--- src/rtl/free_list_ctrl_pkg.sv ---
// Shared types and sizing for the physical-register free list.
package free_list_ctrl_pkg;

  localparam int NUM_ARCH_REG = 32;
  localparam int NUM_PHYS_REG = 64;
  localparam int FREE_N       = NUM_PHYS_REG - NUM_ARCH_REG;
  localparam int TAG_W        = $clog2(NUM_PHYS_REG);
  localparam int IDX_W        = $clog2(FREE_N);
  localparam int CNT_W        = IDX_W + 1;

  typedef logic [TAG_W-1:0] tag_t;
  typedef logic [CNT_W-1:0] count_t;

  // Circular-buffer pointer: slot index plus a wrap bit that toggles on each lap.
  typedef struct packed {
    logic             wrap;
    logic [IDX_W-1:0] idx;
  } ptr_t;

  localparam ptr_t PTR_ZERO   = '0;
  localparam ptr_t TAIL_RESET = {1'b1, {IDX_W{1'b0}}};

  // Advance a pointer by one slot, flipping the wrap bit at the end of the buffer.
  function automatic ptr_t ptr_inc(input ptr_t p);
    ptr_t r;
    r = p;
    if (p.idx == IDX_W'(FREE_N - 1)) begin
      r.idx  = '0;
      r.wrap = ~p.wrap;
    end else begin
      r.idx = p.idx + IDX_W'(1);
    end
    return r;
  endfunction

  // Number of slots from lo up to hi, modulo 2*FREE_N.
  function automatic count_t ptr_dist(input ptr_t hi, input ptr_t lo);
    if (hi.wrap == lo.wrap) begin
      return count_t'(hi.idx) - count_t'(lo.idx);
    end
    return count_t'(FREE_N) + count_t'(hi.idx) - count_t'(lo.idx);
  endfunction

endpackage

--- src/rtl/free_list_ctrl_if.sv ---
// Dispatch/commit side of the free-list controller.
interface free_list_ctrl_if;
  import free_list_ctrl_pkg::*;

  logic   alloc_req;
  logic   alloc_valid;
  tag_t   alloc_tag;
  logic   commit;
  tag_t   commit_old_tag;
  logic   flush;
  count_t free_count;
  logic   error;

  modport master (
    output alloc_req, commit, commit_old_tag, flush,
    input  alloc_valid, alloc_tag, free_count, error
  );

  modport slave (
    input  alloc_req, commit, commit_old_tag, flush,
    output alloc_valid, alloc_tag, free_count, error
  );

endinterface

--- src/rtl/free_list_ctrl_fl_ptr.sv ---
// Wrap-bit pointer register; a load takes priority over an increment.
module fl_ptr
  import free_list_ctrl_pkg::*;
#(
  parameter ptr_t RESET_VAL = '0
) (
  input  logic clk,
  input  logic reset,
  input  logic inc_i,
  input  logic load_i,
  input  ptr_t load_val_i,
  output ptr_t ptr_o
);

  ptr_t ptr_q;
  ptr_t ptr_d;

  // Choose the next pointer value: load, increment or hold.
  always_comb begin
    ptr_d = ptr_q;
    if (load_i) begin
      ptr_d = load_val_i;
    end else if (inc_i) begin
      ptr_d = ptr_inc(ptr_q);
    end
  end

  // Pointer register with synchronous reset.
  always_ff @(posedge clk) begin
    if (reset) begin
      ptr_q <= RESET_VAL;
    end else begin
      ptr_q <= ptr_d;
    end
  end

  assign ptr_o = ptr_q;

endmodule

--- src/rtl/free_list_ctrl.sv ---
// Physical-register free list: hands out tags at head, takes them back at tail,
// and rewinds head to the committed point on a flush.
module free_list_ctrl
  import free_list_ctrl_pkg::*;
(
  input  logic             clk,
  input  logic             reset,
  free_list_ctrl_if.slave  fl
);

  ptr_t   head;
  ptr_t   arch_head;
  ptr_t   tail;
  ptr_t   arch_head_d;
  tag_t   mem_q [FREE_N];
  logic   error_q;
  logic   error_d;
  count_t free_count;
  logic   alloc_fire;
  logic   commit_ok;
  logic   commit_err;

  // Decode which operations are legal this cycle; outputs depend only on state.
  always_comb begin
    free_count  = ptr_dist(tail, head);
    commit_err  = fl.commit && ((arch_head == head) || (free_count == count_t'(FREE_N)));
    commit_ok   = fl.commit && !commit_err;
    alloc_fire  = fl.alloc_req && (free_count != '0) && !fl.flush;
    arch_head_d = commit_ok ? ptr_inc(arch_head) : arch_head;
    error_d     = error_q | commit_err;
  end

  fl_ptr #(.RESET_VAL(PTR_ZERO)) u_head (
    .clk        (clk),
    .reset      (reset),
    .inc_i      (alloc_fire),
    .load_i     (fl.flush),
    .load_val_i (arch_head_d),
    .ptr_o      (head)
  );

  fl_ptr #(.RESET_VAL(PTR_ZERO)) u_arch_head (
    .clk        (clk),
    .reset      (reset),
    .inc_i      (commit_ok),
    .load_i     (1'b0),
    .load_val_i (PTR_ZERO),
    .ptr_o      (arch_head)
  );

  fl_ptr #(.RESET_VAL(TAIL_RESET)) u_tail (
    .clk        (clk),
    .reset      (reset),
    .inc_i      (commit_ok),
    .load_i     (1'b0),
    .load_val_i (PTR_ZERO),
    .ptr_o      (tail)
  );

  // Tag storage: preloaded with the unmapped tags, refilled by commits at tail.
  always_ff @(posedge clk) begin
    if (reset) begin
      for (int i = 0; i < FREE_N; i++) begin
        mem_q[i] <= tag_t'(NUM_ARCH_REG + i);
      end
    end else if (commit_ok) begin
      mem_q[tail.idx] <= fl.commit_old_tag;
    end
  end

  // Sticky protocol-violation flag.
  always_ff @(posedge clk) begin
    if (reset) begin
      error_q <= 1'b0;
    end else begin
      error_q <= error_d;
    end
  end

  assign fl.alloc_valid = (free_count != '0);
  assign fl.alloc_tag   = mem_q[head.idx];
  assign fl.free_count  = free_count;
  assign fl.error       = error_q;

endmodule

--- src/flat_wrapper.sv ---
// flat-port wrapper written by rule: the top's interface ports become plain ports
module free_list_ctrl_flat import free_list_ctrl_pkg::*;
  (clk, reset, fl_alloc_req, fl_commit, fl_commit_old_tag, fl_flush, fl_alloc_valid, fl_alloc_tag, fl_free_count, fl_error);
  free_list_ctrl_if fl_i ();
  input  logic clk;
  input  logic reset;
  input wire logic [$bits(fl_i.alloc_req)-1:0] fl_alloc_req;
  input wire logic [$bits(fl_i.commit)-1:0] fl_commit;
  input wire logic [$bits(fl_i.commit_old_tag)-1:0] fl_commit_old_tag;
  input wire logic [$bits(fl_i.flush)-1:0] fl_flush;
  output wire logic [$bits(fl_i.alloc_valid)-1:0] fl_alloc_valid;
  output wire logic [$bits(fl_i.alloc_tag)-1:0] fl_alloc_tag;
  output wire logic [$bits(fl_i.free_count)-1:0] fl_free_count;
  output wire logic [$bits(fl_i.error)-1:0] fl_error;
  assign fl_i.alloc_req = fl_alloc_req;
  assign fl_i.commit = fl_commit;
  assign fl_i.commit_old_tag = fl_commit_old_tag;
  assign fl_i.flush = fl_flush;
  assign fl_alloc_valid = fl_i.alloc_valid;
  assign fl_alloc_tag = fl_i.alloc_tag;
  assign fl_free_count = fl_i.free_count;
  assign fl_error = fl_i.error;
  free_list_ctrl u_core (.clk(clk), .reset(reset), .fl(fl_i));
endmodule
--- config.mk ---
export PLATFORM = ihp-sg13g2
export DESIGN_NAME = free_list_ctrl_flat
export DESIGN_NICKNAME = d
export VERILOG_FILES = /design/src/rtl/free_list_ctrl_pkg.sv /design/src/rtl/free_list_ctrl_if.sv /design/src/rtl/free_list_ctrl_fl_ptr.sv /design/src/rtl/free_list_ctrl.sv /design/src/flat_wrapper.sv
export SDC_FILE = /design/constraint.sdc
export NUM_CORES = 1
export LEC_CHECK = 0
export BUFFER_PORTS_ARGS = -buffer_cell sg13g2_buf_4
export CAP_MARGIN = 20
export CORE_ASPECT_RATIO = 2
export CORE_MARGIN = 20
export CORE_UTILIZATION = 30
export DETAILED_ROUTE_END_ITERATION = 7
export GPL_ROUTABILITY_DRIVEN = 0
export HOLD_SLACK_MARGIN = 0.06
export SYNTH_ARGS = -nofsm -noshare
export SYNTH_HDL_FRONTEND = slang
export SYNTH_HIERARCHICAL = 1
export SYNTH_SLANG_ARGS = --single-unit
--- constraint.sdc ---
create_clock -name clk -period 2.3 [get_ports clk]
set_input_delay 0.115 -clock clk [delete_from_list [all_inputs] [get_ports clk]]
set_output_delay 0.115 -clock clk [all_outputs]
set_load 0.02 [all_outputs]
--- ihp-sg13g2_excerpts/config.mk ---
# Some lines of ihp-sg13g2/config.mk
# A value set with ?= is a default, which the design's own settings replace.
export DONT_USE_CELLS += \
sg13g2_lgcp_1 \
sg13g2_sighold \
sg13g2_slgcp_1 \
sg13g2_dfrbp_2
export CORE_MARGIN ?= 17.5
export PLACE_DENSITY ?= 0.65
export MIN_ROUTING_LAYER    ?= Metal2
export MAX_ROUTING_LAYER    ?= Metal5
--- ihp-sg13g2_excerpts/tech.lef ---
# Some lines of ihp-sg13g2/lef/sg13g2_tech.lef
LAYER Metal1
  TYPE ROUTING ;
  DIRECTION HORIZONTAL ;
  PITCH 0.42 ;
  WIDTH 0.16 ;
END Metal1
LAYER Metal2
  TYPE ROUTING ;
  DIRECTION VERTICAL ;
  PITCH 0.48 ;
  WIDTH 0.20 ;
END Metal2
LAYER Metal3
  TYPE ROUTING ;
  DIRECTION HORIZONTAL ;
  PITCH 0.42 ;
  WIDTH 0.20 ;
END Metal3
LAYER Metal4
  TYPE ROUTING ;
  DIRECTION VERTICAL ;
  PITCH 0.48 ;
  WIDTH 0.20 ;
END Metal4
LAYER Metal5
  TYPE ROUTING ;
  DIRECTION HORIZONTAL ;
  PITCH 0.42 ;
  WIDTH 0.20 ;
END Metal5
# Some lines of ihp-sg13g2/lef/sg13g2_stdcell.lef
SITE CoreSite
  CLASS CORE ;
  SIZE 0.48 BY 3.78 ;
END CoreSite
--- ihp-sg13g2_excerpts/setRC.tcl ---
# Some lines of ihp-sg13g2/setRC.tcl
# kohm/um and pF/um, for estimates until the routed wires are extracted.
set_layer_rc -layer Metal2 -resistance 2.53519E-03 -capacitance 1.69121E-04
set_layer_rc -layer Metal3 -resistance 1.54329E-03 -capacitance 1.82832E-04
set_layer_rc -layer Metal4 -resistance 6.31424E-04 -capacitance 1.66454E-04
set_layer_rc -layer Metal5 -resistance 6.84051E-04 -capacitance 8.57431E-05
set_wire_rc -signal -resistance 2.07259E-03 -capacitance 1.73072E-04
set_wire_rc -clock -resistance 2.48603E-03 -capacitance 1.44812E-04
--- ihp-sg13g2_excerpts/cells.lib ---
/* Excerpt of the cell library that the flow read, with its values unchanged. Cells: for some kinds
   of gate, the type with the most instances after synthesis of run 1. Some cells of the worst setup
   path after synthesis of run 1 are included. Delay tables are given for some arcs of that path,
   cut to the rows and columns near its slews and loads. Everything else is left out. */
/* ihp-sg13g2/lib/sg13g2_stdcell_typ_1p20V_25C.lib */
library (sg13g2_stdcell_typ_1p20V_25C) {
  delay_model : table_lookup;
  capacitive_load_unit (1,pf);
  leakage_power_unit : "1pW";
  time_unit : "1ns";
  voltage_unit : "1V";
  nom_temperature : 25;
  nom_voltage : 1.2;
  operating_conditions (sg13g2_stdcell_typ_1p20V_25C) {
    process : 1;
    temperature : 25;
    voltage : 1.2;
  }
  lu_table_template (TIMING_DELAY_7x7ds1) {
    variable_1 : input_net_transition;
    variable_2 : total_output_net_capacitance;
  }
  cell (sg13g2_a21oi_1) {
    area : 9.072;
    pin (Y) {
      direction : "output";
      function : "!((A1*A2)+B1)";
      max_capacitance : 0.3;
      timing () {
        related_pin : "A1";
        timing_sense : negative_unate;
        timing_type : combinational;
        cell_rise (TIMING_DELAY_7x7ds1) {
          index_1 ("0.0186, 0.0966");
          index_2 ("0.001, 0.0234, 0.039, 0.0648");
          values ( \
            "0.0469102, 0.178703, 0.268736, 0.417645", \
            "0.0726478, 0.211162, 0.301619, 0.450773" \
          );
        }
      }
    }
    pin (A1) {
      direction : "input";
      capacitance : 0.00301392;
    }
    pin (A2) {
      direction : "input";
      capacitance : 0.00304949;
    }
    pin (B1) {
      direction : "input";
      capacitance : 0.00287829;
    }
  }
  cell (sg13g2_buf_4) {
    area : 14.5152;
    pin (X) {
      direction : "output";
      function : "A";
      max_capacitance : 1.2;
      timing () {
        related_pin : "A";
        timing_sense : positive_unate;
        timing_type : combinational;
        cell_rise (TIMING_DELAY_7x7ds1) {
          index_1 ("0.0186, 0.0966, 0.174, 0.3294");
          index_2 ("0.001, 0.0936");
          values ( \
            "0.0708627, 0.146472", \
            "0.112562, 0.189354", \
            "0.142069, 0.221334", \
            "0.186016, 0.270647" \
          );
        }
      }
    }
    pin (A) {
      direction : "input";
      capacitance : 0.00370215;
    }
  }
  cell (sg13g2_dfrbpq_1) {
    area : 48.9888;
    cell_leakage_power : 510.516;
    pin (Q) {
      direction : "output";
      function : "IQ";
      max_capacitance : 0.3;
      timing () {
        related_pin : "CLK";
        timing_sense : non_unate;
        timing_type : rising_edge;
        cell_fall (TIMING_DELAY_7x7ds1) {
          index_1 ("0.0186, 0.0966");
          index_2 ("0.001, 0.0234");
          values ( \
            "0.154285, 0.209118", \
            "0.191894, 0.246853" \
          );
        }
      }
    }
    pin (CLK) {
      direction : "input";
      capacitance : 0.00276968;
    }
    pin (D) {
      direction : "input";
      capacitance : 0.00141962;
    }
    pin (RESET_B) {
      direction : "input";
      capacitance : 0.00508666;
    }
    ff (IQ,IQN) {
      clear : "RESET_B'";
      clocked_on : "CLK";
      next_state : "D";
    }
  }
  cell (sg13g2_inv_8) {
    area : 18.144;
    pin (Y) {
      direction : "output";
      function : "!(A)";
      max_capacitance : 2.4;
      timing () {
        related_pin : "A";
        timing_sense : negative_unate;
        timing_type : combinational;
        cell_fall (TIMING_DELAY_7x7ds1) {
          index_1 ("0.0186, 0.0966");
          index_2 ("0.001, 0.1872");
          values ( \
            "0.0159371, 0.0723144", \
            "0.0310848, 0.117886" \
          );
        }
      }
    }
    pin (A) {
      direction : "input";
      capacitance : 0.0224507;
    }
  }
  cell (sg13g2_mux2_1) {
    area : 18.144;
    cell_leakage_power : 246.339;
    pin (X) {
      direction : "output";
      function : "(!S*A0)+(S*A1)";
      max_capacitance : 0.3;
    }
    pin (A0) {
      direction : "input";
      capacitance : 0.00278055;
    }
    pin (A1) {
      direction : "input";
      capacitance : 0.00288461;
    }
    pin (S) {
      direction : "input";
      capacitance : 0.00505031;
    }
  }
  cell (sg13g2_nand3_1) {
    area : 9.072;
    pin (Y) {
      direction : "output";
      function : "!(A*B*C)";
      max_capacitance : 0.3;
      timing () {
        related_pin : "C";
        timing_sense : negative_unate;
        timing_type : combinational;
        cell_fall (TIMING_DELAY_7x7ds1) {
          index_1 ("0.0186, 0.0966, 0.174");
          index_2 ("0.001, 0.0234, 0.039");
          values ( \
            "0.0571511, 0.192513, 0.285443", \
            "0.0828929, 0.223763, 0.317191", \
            "0.099889, 0.250183, 0.344842" \
          );
        }
      }
    }
    pin (A) {
      direction : "input";
      capacitance : 0.00287977;
    }
    pin (B) {
      direction : "input";
      capacitance : 0.00300949;
    }
    pin (C) {
      direction : "input";
      capacitance : 0.00297917;
    }
  }
  cell (sg13g2_o21ai_1) {
    area : 9.072;
    pin (Y) {
      direction : "output";
      function : "!((A1+A2)*B1)";
      max_capacitance : 0.3;
      timing () {
        related_pin : "A1";
        timing_sense : negative_unate;
        timing_type : combinational;
        cell_fall (TIMING_DELAY_7x7ds1) {
          index_1 ("0.0186, 0.0966, 0.174");
          index_2 ("0.001, 0.0234");
          values ( \
            "0.0463427, 0.141384", \
            "0.0732122, 0.176555", \
            "0.089886, 0.206298" \
          );
        }
      }
    }
    pin (A1) {
      direction : "input";
      capacitance : 0.00337155;
    }
    pin (A2) {
      direction : "input";
      capacitance : 0.0033406;
    }
    pin (B1) {
      direction : "input";
      capacitance : 0.00320963;
    }
  }
  cell (sg13g2_or2_1) {
    area : 9.072;
    cell_leakage_power : 114.895;
    pin (X) {
      direction : "output";
      function : "(A+B)";
      max_capacitance : 0.3;
    }
    pin (A) {
      direction : "input";
      capacitance : 0.00246875;
    }
    pin (B) {
      direction : "input";
      capacitance : 0.00229712;
    }
  }
}
== Use of the excerpt's cells after synthesis of run 1 ==
{| class="wikitable"
|+ Instances and area
! cell type !! count !! area (µm²)
|-
| dfrbpq_1 || 211 || 10336.6
|-
| mux2_1 || 198 || 3592.5
|-
| or2_1 || 114 || 1034.2
|-
| nand3_1 || 29 || 263.1
|-
| a21oi_1 || 27 || 244.9
|-
| o21ai_1 || 22 || 199.6
|-
| buf_4 || 6 || 87.1
|-
| inv_8 || 1 || 18.1
|-
| types not in the excerpt (25) || 416 || 5827.9
|-
| total || 1024 || 21604.1
|}

== Cell delays on the worst setup path before layout of run 1 ==
Ideal clock, no wire load.

* Path kind: reg-to-reg
* Clock arrival at the launching flip-flop: 0.0000 ns

{| class="wikitable"
|+ Arc by arc
! cell type !! arc !! edges !! slew at the input (ns) !! load (pF) !! cell delay (ns) !! output arrival (ns)
|-
| dfrbpq_1 || CLK to Q || rise to fall || 0.0000 || 0.0222 || 0.1971 || 0.1971
|-
| buf_8 || A to X || fall to fall || 0.0752 || 0.0206 || 0.0970 || 0.2941
|-
| nor2b_2 || B_N to Y || fall to fall || 0.0252 || 0.0118 || 0.0873 || 0.3814
|-
| a221oi_1 || B2 to Y || fall to rise || 0.0406 || 0.0039 || 0.1410 || 0.5224
|-
| buf_4 || A to X || rise to rise || 0.1186 || 0.0154 || 0.1330 || 0.6554
|-
| o21ai_1 || A1 to Y || rise to fall || 0.0370 || 0.0140 || 0.1089 || 0.7643
|-
| or3_1 || B to X || fall to fall || 0.1009 || 0.0029 || 0.1638 || 0.9281
|-
| nand3_1 || B to Y || fall to rise || 0.0345 || 0.0039 || 0.0437 || 0.9718
|-
| buf_4 || A to X || rise to rise || 0.0422 || 0.0406 || 0.1160 || 1.0878
|-
| inv_8 || A to Y || rise to fall || 0.0574 || 0.0575 || 0.0452 || 1.1329
|-
| buf_8 || A to X || fall to fall || 0.0342 || 0.0559 || 0.0899 || 1.2228
|-
| a21oi_1 || A1 to Y || fall to rise || 0.0367 || 0.0332 || 0.2425 || 1.4653
|-
| and4_1 || D to X || rise to rise || 0.2968 || 0.0112 || 0.2523 || 1.7176
|-
| nand3_1 || C to Y || rise to fall || 0.0727 || 0.0079 || 0.1179 || 1.8355
|-
| xor2_1 || B to X || fall to fall || 0.0989 || 0.0030 || 0.1184 || 1.9539
|-
| a21oi_1 || A2 to Y || fall to rise || 0.0530 || 0.0014 || 0.0698 || 2.0237
|}

* Arrival: 2.0237 ns
* Required time: 2.1772 ns
* Slack: 0.1534 ns

==> results of run 1 <==
-- layout make-up --
| type | instances | area share |
|---|---|---|
| Sequential cell | 211 | 0.409 |
| Multi-Input combinational cell | 692 | 0.403 |
| Tie cell | 235 | 0.0675 |
| Clock buffer | 34 | 0.0610 |
| Timing Repair Buffer | 155 | 0.0560 |
| Inverter | 15 | 0.00373 |
-- report_power, final --
part	total [mW]	switching, mW	internal [mW]
combinational	0.890	0.507	0.383
sequential	4.78	0.0279	4.76
clock	3.27	1.12	2.15
total	8.95	1.65	7.29
-- per-layer routing --
layer,up-vias,GRT usage,part of all wire
Metal5,-,0,0
Metal4,0,0.00279,0.039
Metal3,142,0.0713,0.34
Metal2,3761,0.170,0.62
Metal1,4209,-,-
-- stage by stage --
stage / power, mW / setup WS (ns) / util
floorplan: 5.50 / 0.153 / -
global placement: 5.70 / 0.0215 / 0.333
detailed placement: 5.70 / 0.00664 / 0.333
CTS: 8.97 / 0.00746 / 0.355
global route: 9.20 / 0.0310 / 0.357
finish: 8.95 / 0.164 / 0.357
-- flip-flops by register name, indices dropped and copies added (netlist names) --
register	flops
u_core/u_arch_head/ptr_o	6
u_core/mem_q	192
u_core/fl.error	1
u_core/u_head/ptr_o	6
u_core/u_tail/ptr_o	6
-- cells by family (layout without fill, tap and decap cells) --
group	count (synthesis)	after routing	synth area share
flops	211	211	0.478
buf+inv	116	204	0.0490
compound gates	75	75	0.0376
mux	258	258	0.272
simple gates	323	323	0.137
other cells	5	235	0.00168
xor+xnor	36	36	0.0242
-- synth_stat cells --
library cell,instances,share of area
nor2_1,9,0.0030
xor2_1,23,0.015
buf_4,6,0.0040
nor3_1,8,0.0034
nand4_1,6,0.0030
tielo,1,0.00034
a21o_1,5,0.0029
buf_8,5,0.0055
xnor2_1,13,0.0087
nand2_1,37,0.012
nor4_1,5,0.0025
nor2b_1,87,0.037
dfrbpq_1,211,0.48
and4_1,8,0.0054
nand2b_1,5,0.0021
mux2_1,198,0.17
a21oi_1,27,0.011
a221oi_1,2,0.0013
nand3_1,29,0.012
buf_16,2,0.0042
or3_1,3,0.0018
nor2b_2,1,0.00059
tiehi,4,0.0013
buf_2,17,0.0071
and3_1,9,0.0053
buf_1,71,0.024
and2_1,2,0.00084
a21oi_2,19,0.013
o21ai_1,22,0.0092
inv_8,1,0.00084
mux4_1,60,0.11
or2_1,114,0.048
inv_1,14,0.0035
-- timing repair --
action | 4_1_cts | 5_1_grt
hold buffers | 2 | 0
endpoints found under the hold margin | 8 | 0
gates resized for setup | 8 | 6
setup buffers | 0 | 7
pin swaps | 0 | 6
endpoints found under the setup margin | 10 | 88
-- worst max-delay path: cells and delay by family (launching register included) --
family	cells	cell delay, ns
AO/OA/AOI/OAI	5	0.78
buffers and inverters	4	0.67
flip-flops	1	0.25
multiplexers	1	0.20
AND/OR/NAND/NOR	1	0.10
-- worst max path at each step --
stage / from / endpoint / slack (ns) / cells past startpoint
2_1_floorplan: u_core/u_head/ptr_o[0] / u_core/u_arch_head/ptr_o[5] / 0.15 / 15
3_3_place_gp: u_core/u_head/ptr_o[2] / fl_alloc_tag[1] / 0.02 / 8
3_5_place_dp: u_core/u_tail/ptr_o[1] / u_core/mem_q[29][0] / 0.007 / 10
4_1_cts: u_core/u_head/ptr_o[0] / fl_alloc_tag[4] / 0.007 / 8
5_1_grt: u_core/u_tail/ptr_o[1] / u_core/mem_q[29][3] / 0.03 / 11
6_report: u_core/u_tail/ptr_o[1] / u_core/mem_q[22][2] / 0.16 / 11
==> results.yml, run 1 <==
power:
  vdd_drop_max_v: 0.00426
  p_leak_nw: 2980
  p_per_area_mw_per_mm2: 354
clocking:
  clk_path_buf_depth: 3
  clockRootBuffer: "buf_16"
  clk_latency_ns: 0.25
  cts_sinks: 211
  clk_pin_slew_ns: 0.03
  cts_max_level: 2
  cts_tree: "done"
  cts_inserted_buffers: 32
logic_synthesis:
  ys_warn_count: 7
  synth.distinct_cells: 33
  netlist_instances: 1024
  synthesis.area_sq_mm: 0.0216
  avgSynthCellArea_sq_um: 21.1
  yosysSeqAreaShare: 0.478
  ys_ff_latch: 211
die:
  die_width_um: 230
  io_pins: 25
  coreArea_sq_mm: 0.0708
  die_y_um: 420
  start_util: 0.305
  dieArea_sq_mm: 0.0964
  core.rowCount: 99
  n_tap_cell: 0
sta:
  period_share: 0.929
  hold_violations: 0
  whs_ns: 0.0919
  clock.fmax_ghz: 0.468
  setup_viol: 0
  worstMarginPinSlew_ns: 0.539
  fin_setup_tns_ns: 0
  relSlewSlack: 0.785
  period_needed_ns: 2.14
  rsz0062_at_grt: "no"
  skew_ns: 0.00769
  drv_slew: 0
  fanout_violations: 0
drt:
  dr_wl_metal4_mm: 1.67
  ant_nets: 0
  drt-pass1-iter-count: 4
  drtIter0Drc: 440
  vias_per_cell: 6.04
  wl_metal2_mm: 26.5
  metal3_length_mm: 14.4
  wirelength_mm: 42.5
  detail_route.wl_per_cell_um: 31.7
  vias: 8112
  drcViolationCount: 0
finish:
  diodes: 0
  layout_common_cells: "dfrbpq_1 (211), tiehi (211), mux2_1 (198), or2_1 (114), buf_1 (110)"
  seq_area_sq_mm: 0.0103
  nFillCells: 4428
  multi_input_area_sq_mm: 0.0102
  syn_to_final_growth_pct: 17.0
  drive_gt1_frac: 0.0738
  final_area_sq_mm: 0.0253
  num-nets-final: 1353
  instances_no_fill: 1342
grt:
  antenna_found_initial: 0
  grt_pass1_vias: 8455
  gr-usage-all-layers: 0.0586
  grt_max_degree: 9
  grt_overflow_total: 0
  grt_pass1_wl_mm: 63.7
worst_setup_path:
  cp_slowest_cell: "dfrbpq_1"
  critPathMaxFanout: 8
  cp.arrival_ns: 2.26
  rr_startpoint: "u_core/u_tail/ptr_o[1]"
  reg2reg_depth: 11
  r2r_end: "u_core/mem_q[22][2]"
  crit_path_start_kind: "flop"
  cp_data_required_time_ns: 2.43
  worstPathCellList: "nand2b_1 > a221oi_1 > buf_2 > o21ai_1 > buf_1 > o21ai_1 > a21o_1 > buf_1 > buf_2 > a21oi_2 > mux2_1"
  rrSetupSlack_ns: 0.16
  max_stage_delay_ns: 0.25
  crit_path_end_kind: "flop"
  crit_type: "reg2reg"
min_path:
  hold_start: "fl_commit_old_tag[1]"
  hold_class: "in2reg"
  holdPathStages: 2
  hold_end: "u_core/mem_q[7][1]"
place:
  place.detailed.hpwl_mm: 33.5
  placed_cell_area_sq_mm: 0.0235
  portBuffers: 24
  dpl.cell_count: 1299
status:
  status: "completed"
flow_run:
  maxCapViolations: 0
Note: power is estimated with default switching activity, not from simulation.
==> run 2, diff against run 1 <==
CORE_UTILIZATION = 25   (was 30)
==> run 2 against run 1 <==
Effect of this change:
- routed wire length rose by 5.9%
- clock skew rose by 0.0034 ns
- sequential power barely moved
- non-clock buffer count fell by 3
- count of clock-buffer cells in the layout stayed put
- setup slack got worse by 0.028 ns
- first-iteration DRC count up 37%
- worst hold slack improved by 0.022 ns
- clock power hardly changed
- design area down 0.23%
- fmax is 1.3% lower
- critical path type unchanged
==> results.yml, run 2 (synthesis results as in run 1) <==
grt:
  grt_max_degree: 9
  gr-usage-all-layers: 0.0526
  grt_pass1_vias: 8527
  grt_overflow_total: 0
  antenna_found_initial: 0
  grt_pass1_wl_mm: 66.5
finish:
  diodes: 0
  largest_register: "u_core/mem_q"
  layout_common_cells: "dfrbpq_1 (211), tiehi (211), mux2_1 (198), or2_1 (114), buf_1 (103)"
  final_area_sq_mm: 0.0252
  num-nets-final: 1350
  syn_to_final_growth_pct: 16.7
  drive_gt1_frac: 0.0769
  largest_register_ffs: 192
sta:
  period_share: 0.941
  worstMarginPinSlew_ns: 0.524
  period_needed_ns: 2.16
  setup_viol: 0
  hold_violations: 0
  fanout_violations: 0
  relSlewSlack: 0.791
  clock.fmax_ghz: 0.462
  skew_ns: 0.0111
  whs_ns: 0.114
  drv_slew: 0
clocking:
  cts_max_level: 2
  clk_latency_ns: 0.26
  cts_tree: "done"
  postCtsSetupBuffers: 0
  clk_path_buf_depth: 3
  cts_sinks: 211
  clk_pin_slew_ns: 0.03
  clockRootBuffer: "buf_16"
  cts_inserted_buffers: 32
worst_setup_path:
  rr_startpoint: "u_core/u_head/ptr_o[2]"
  critPathMaxFanout: 8
  rrSetupSlack_ns: 0.14
  reg2reg_depth: 9
  startpoint: "u_core/u_head/ptr_o[2]"
  crit_path_end_kind: "flop"
  crit_type: "reg2reg"
  cp.arrival_ns: 2.30
  cp-endpoint: "u_core/mem_q[16][3]"
  crit_path_start_kind: "flop"
  r2r_end: "u_core/mem_q[16][3]"
  cp_data_required_time_ns: 2.43
die:
  die_width_um: 248
  die_y_um: 456
  start_util: 0.253
  core.rowCount: 109
  n_tap_cell: 0
  coreArea_sq_mm: 0.0854
  io_pins: 25
  dieArea_sq_mm: 0.113
drt:
  drt-pass1-iter-count: 4
  drtIter0Drc: 601
  ant_nets: 0
  wirelength_mm: 45.0
  detail_route.wl_per_cell_um: 33.6
  vias: 8367
  vias_per_cell: 6.25
  drcViolationCount: 0
place:
  place.detailed.hpwl_mm: 35.1
  portBuffers: 24
  placed_cell_area_sq_mm: 0.0236
power:
  vdd_drop_max_v: 0.00306
  p_leak_nw: 3890
  p_per_area_mw_per_mm2: 356
  total_power_mw: 8.97
min_path:
  hold_class: "in2reg"
status:
  status: "completed"
flow_run:
  maxCapViolations: 0
==> run 2: repair_timing <==
item                                   in CTS  in global routing
gates cloned                                0                  0
gates resized for setup                     5                 16
hold buffers                                4                  0
setup endpoints to repair                   6                103
endpoints found under the hold margin      14                  0
pin swaps                                   0                  1
==> run 2: where the power goes <==
part           internal [mW]  total (mW)  switching (mW)
Sequential              4.76        4.79          0.0317
Combinational          0.379       0.900           0.521
Clock                   2.15        3.28            1.13
==> run 2: cell type report <==
class / instances / area, sq um
Fill cell: 5607 / 60200
Timing Repair Buffer: 152 / 1350
Multi-Input combinational cell: 692 / 10200
Sequential cell: 211 / 10300
Tie cell: 235 / 1710
Clock buffer: 34 / 1540
Inverter: 15 / 94.3
==> run 2: layer usage <==
layer,share of wire,up-vias,global-route usage,routed length [um]
Metal5,0,-,0,0
Metal4,0.045,0,0.00160,2050
Metal3,0.34,235,0.0626,15400
Metal2,0.61,3927,0.156,27500
Metal1,-,4205,-,-
==> run 2: how the worst min path moves through the flow <==
stage	endpoint	cells after the start	from	slack [ns]
after floorplan	u_core/u_head/ptr_o[0]	1	reset	0.17
after global placement	u_core/fl.error	2	u_core/fl.error	0.31
after detailed placement	u_core/fl.error	2	u_core/fl.error	0.31
after CTS	u_core/mem_q[18][3]	2	fl_commit_old_tag[3]	0.08
after global routing	u_core/mem_q[9][1]	2	fl_commit_old_tag[1]	0.08
final	u_core/mem_q[18][3]	2	fl_commit_old_tag[3]	0.11
==> run 2: worst max-delay path: stages (launching register included) <==
cell      delay, ns
dfrbpq_1       0.25
buf_2          0.23
xor2_1         0.16
nor4_1         0.05
nand3_1        0.13
buf_1          0.18
buf_1          0.18
nand3_1        0.29
a21oi_2        0.33
mux2_1         0.22
==> run 2: per-stage QoR <==
| stage | worst slack [ns] | utilization | TNS, ns | instances |
|---|---|---|---|---|
| after floorplan | 0.153 | - | 0 | 1254 |
| after global placement | 0.0725 | 0.276 | 0 | 1301 |
| after detailed placement | 0.0327 | 0.276 | 0 | 1301 |
| after CTS | 0.0170 | 0.295 | 0 | 1339 |
| after global routing | -0.00460 | 0.295 | -0.00460 | 1339 |
| final | 0.136 | 0.295 | 0 | 1339 |
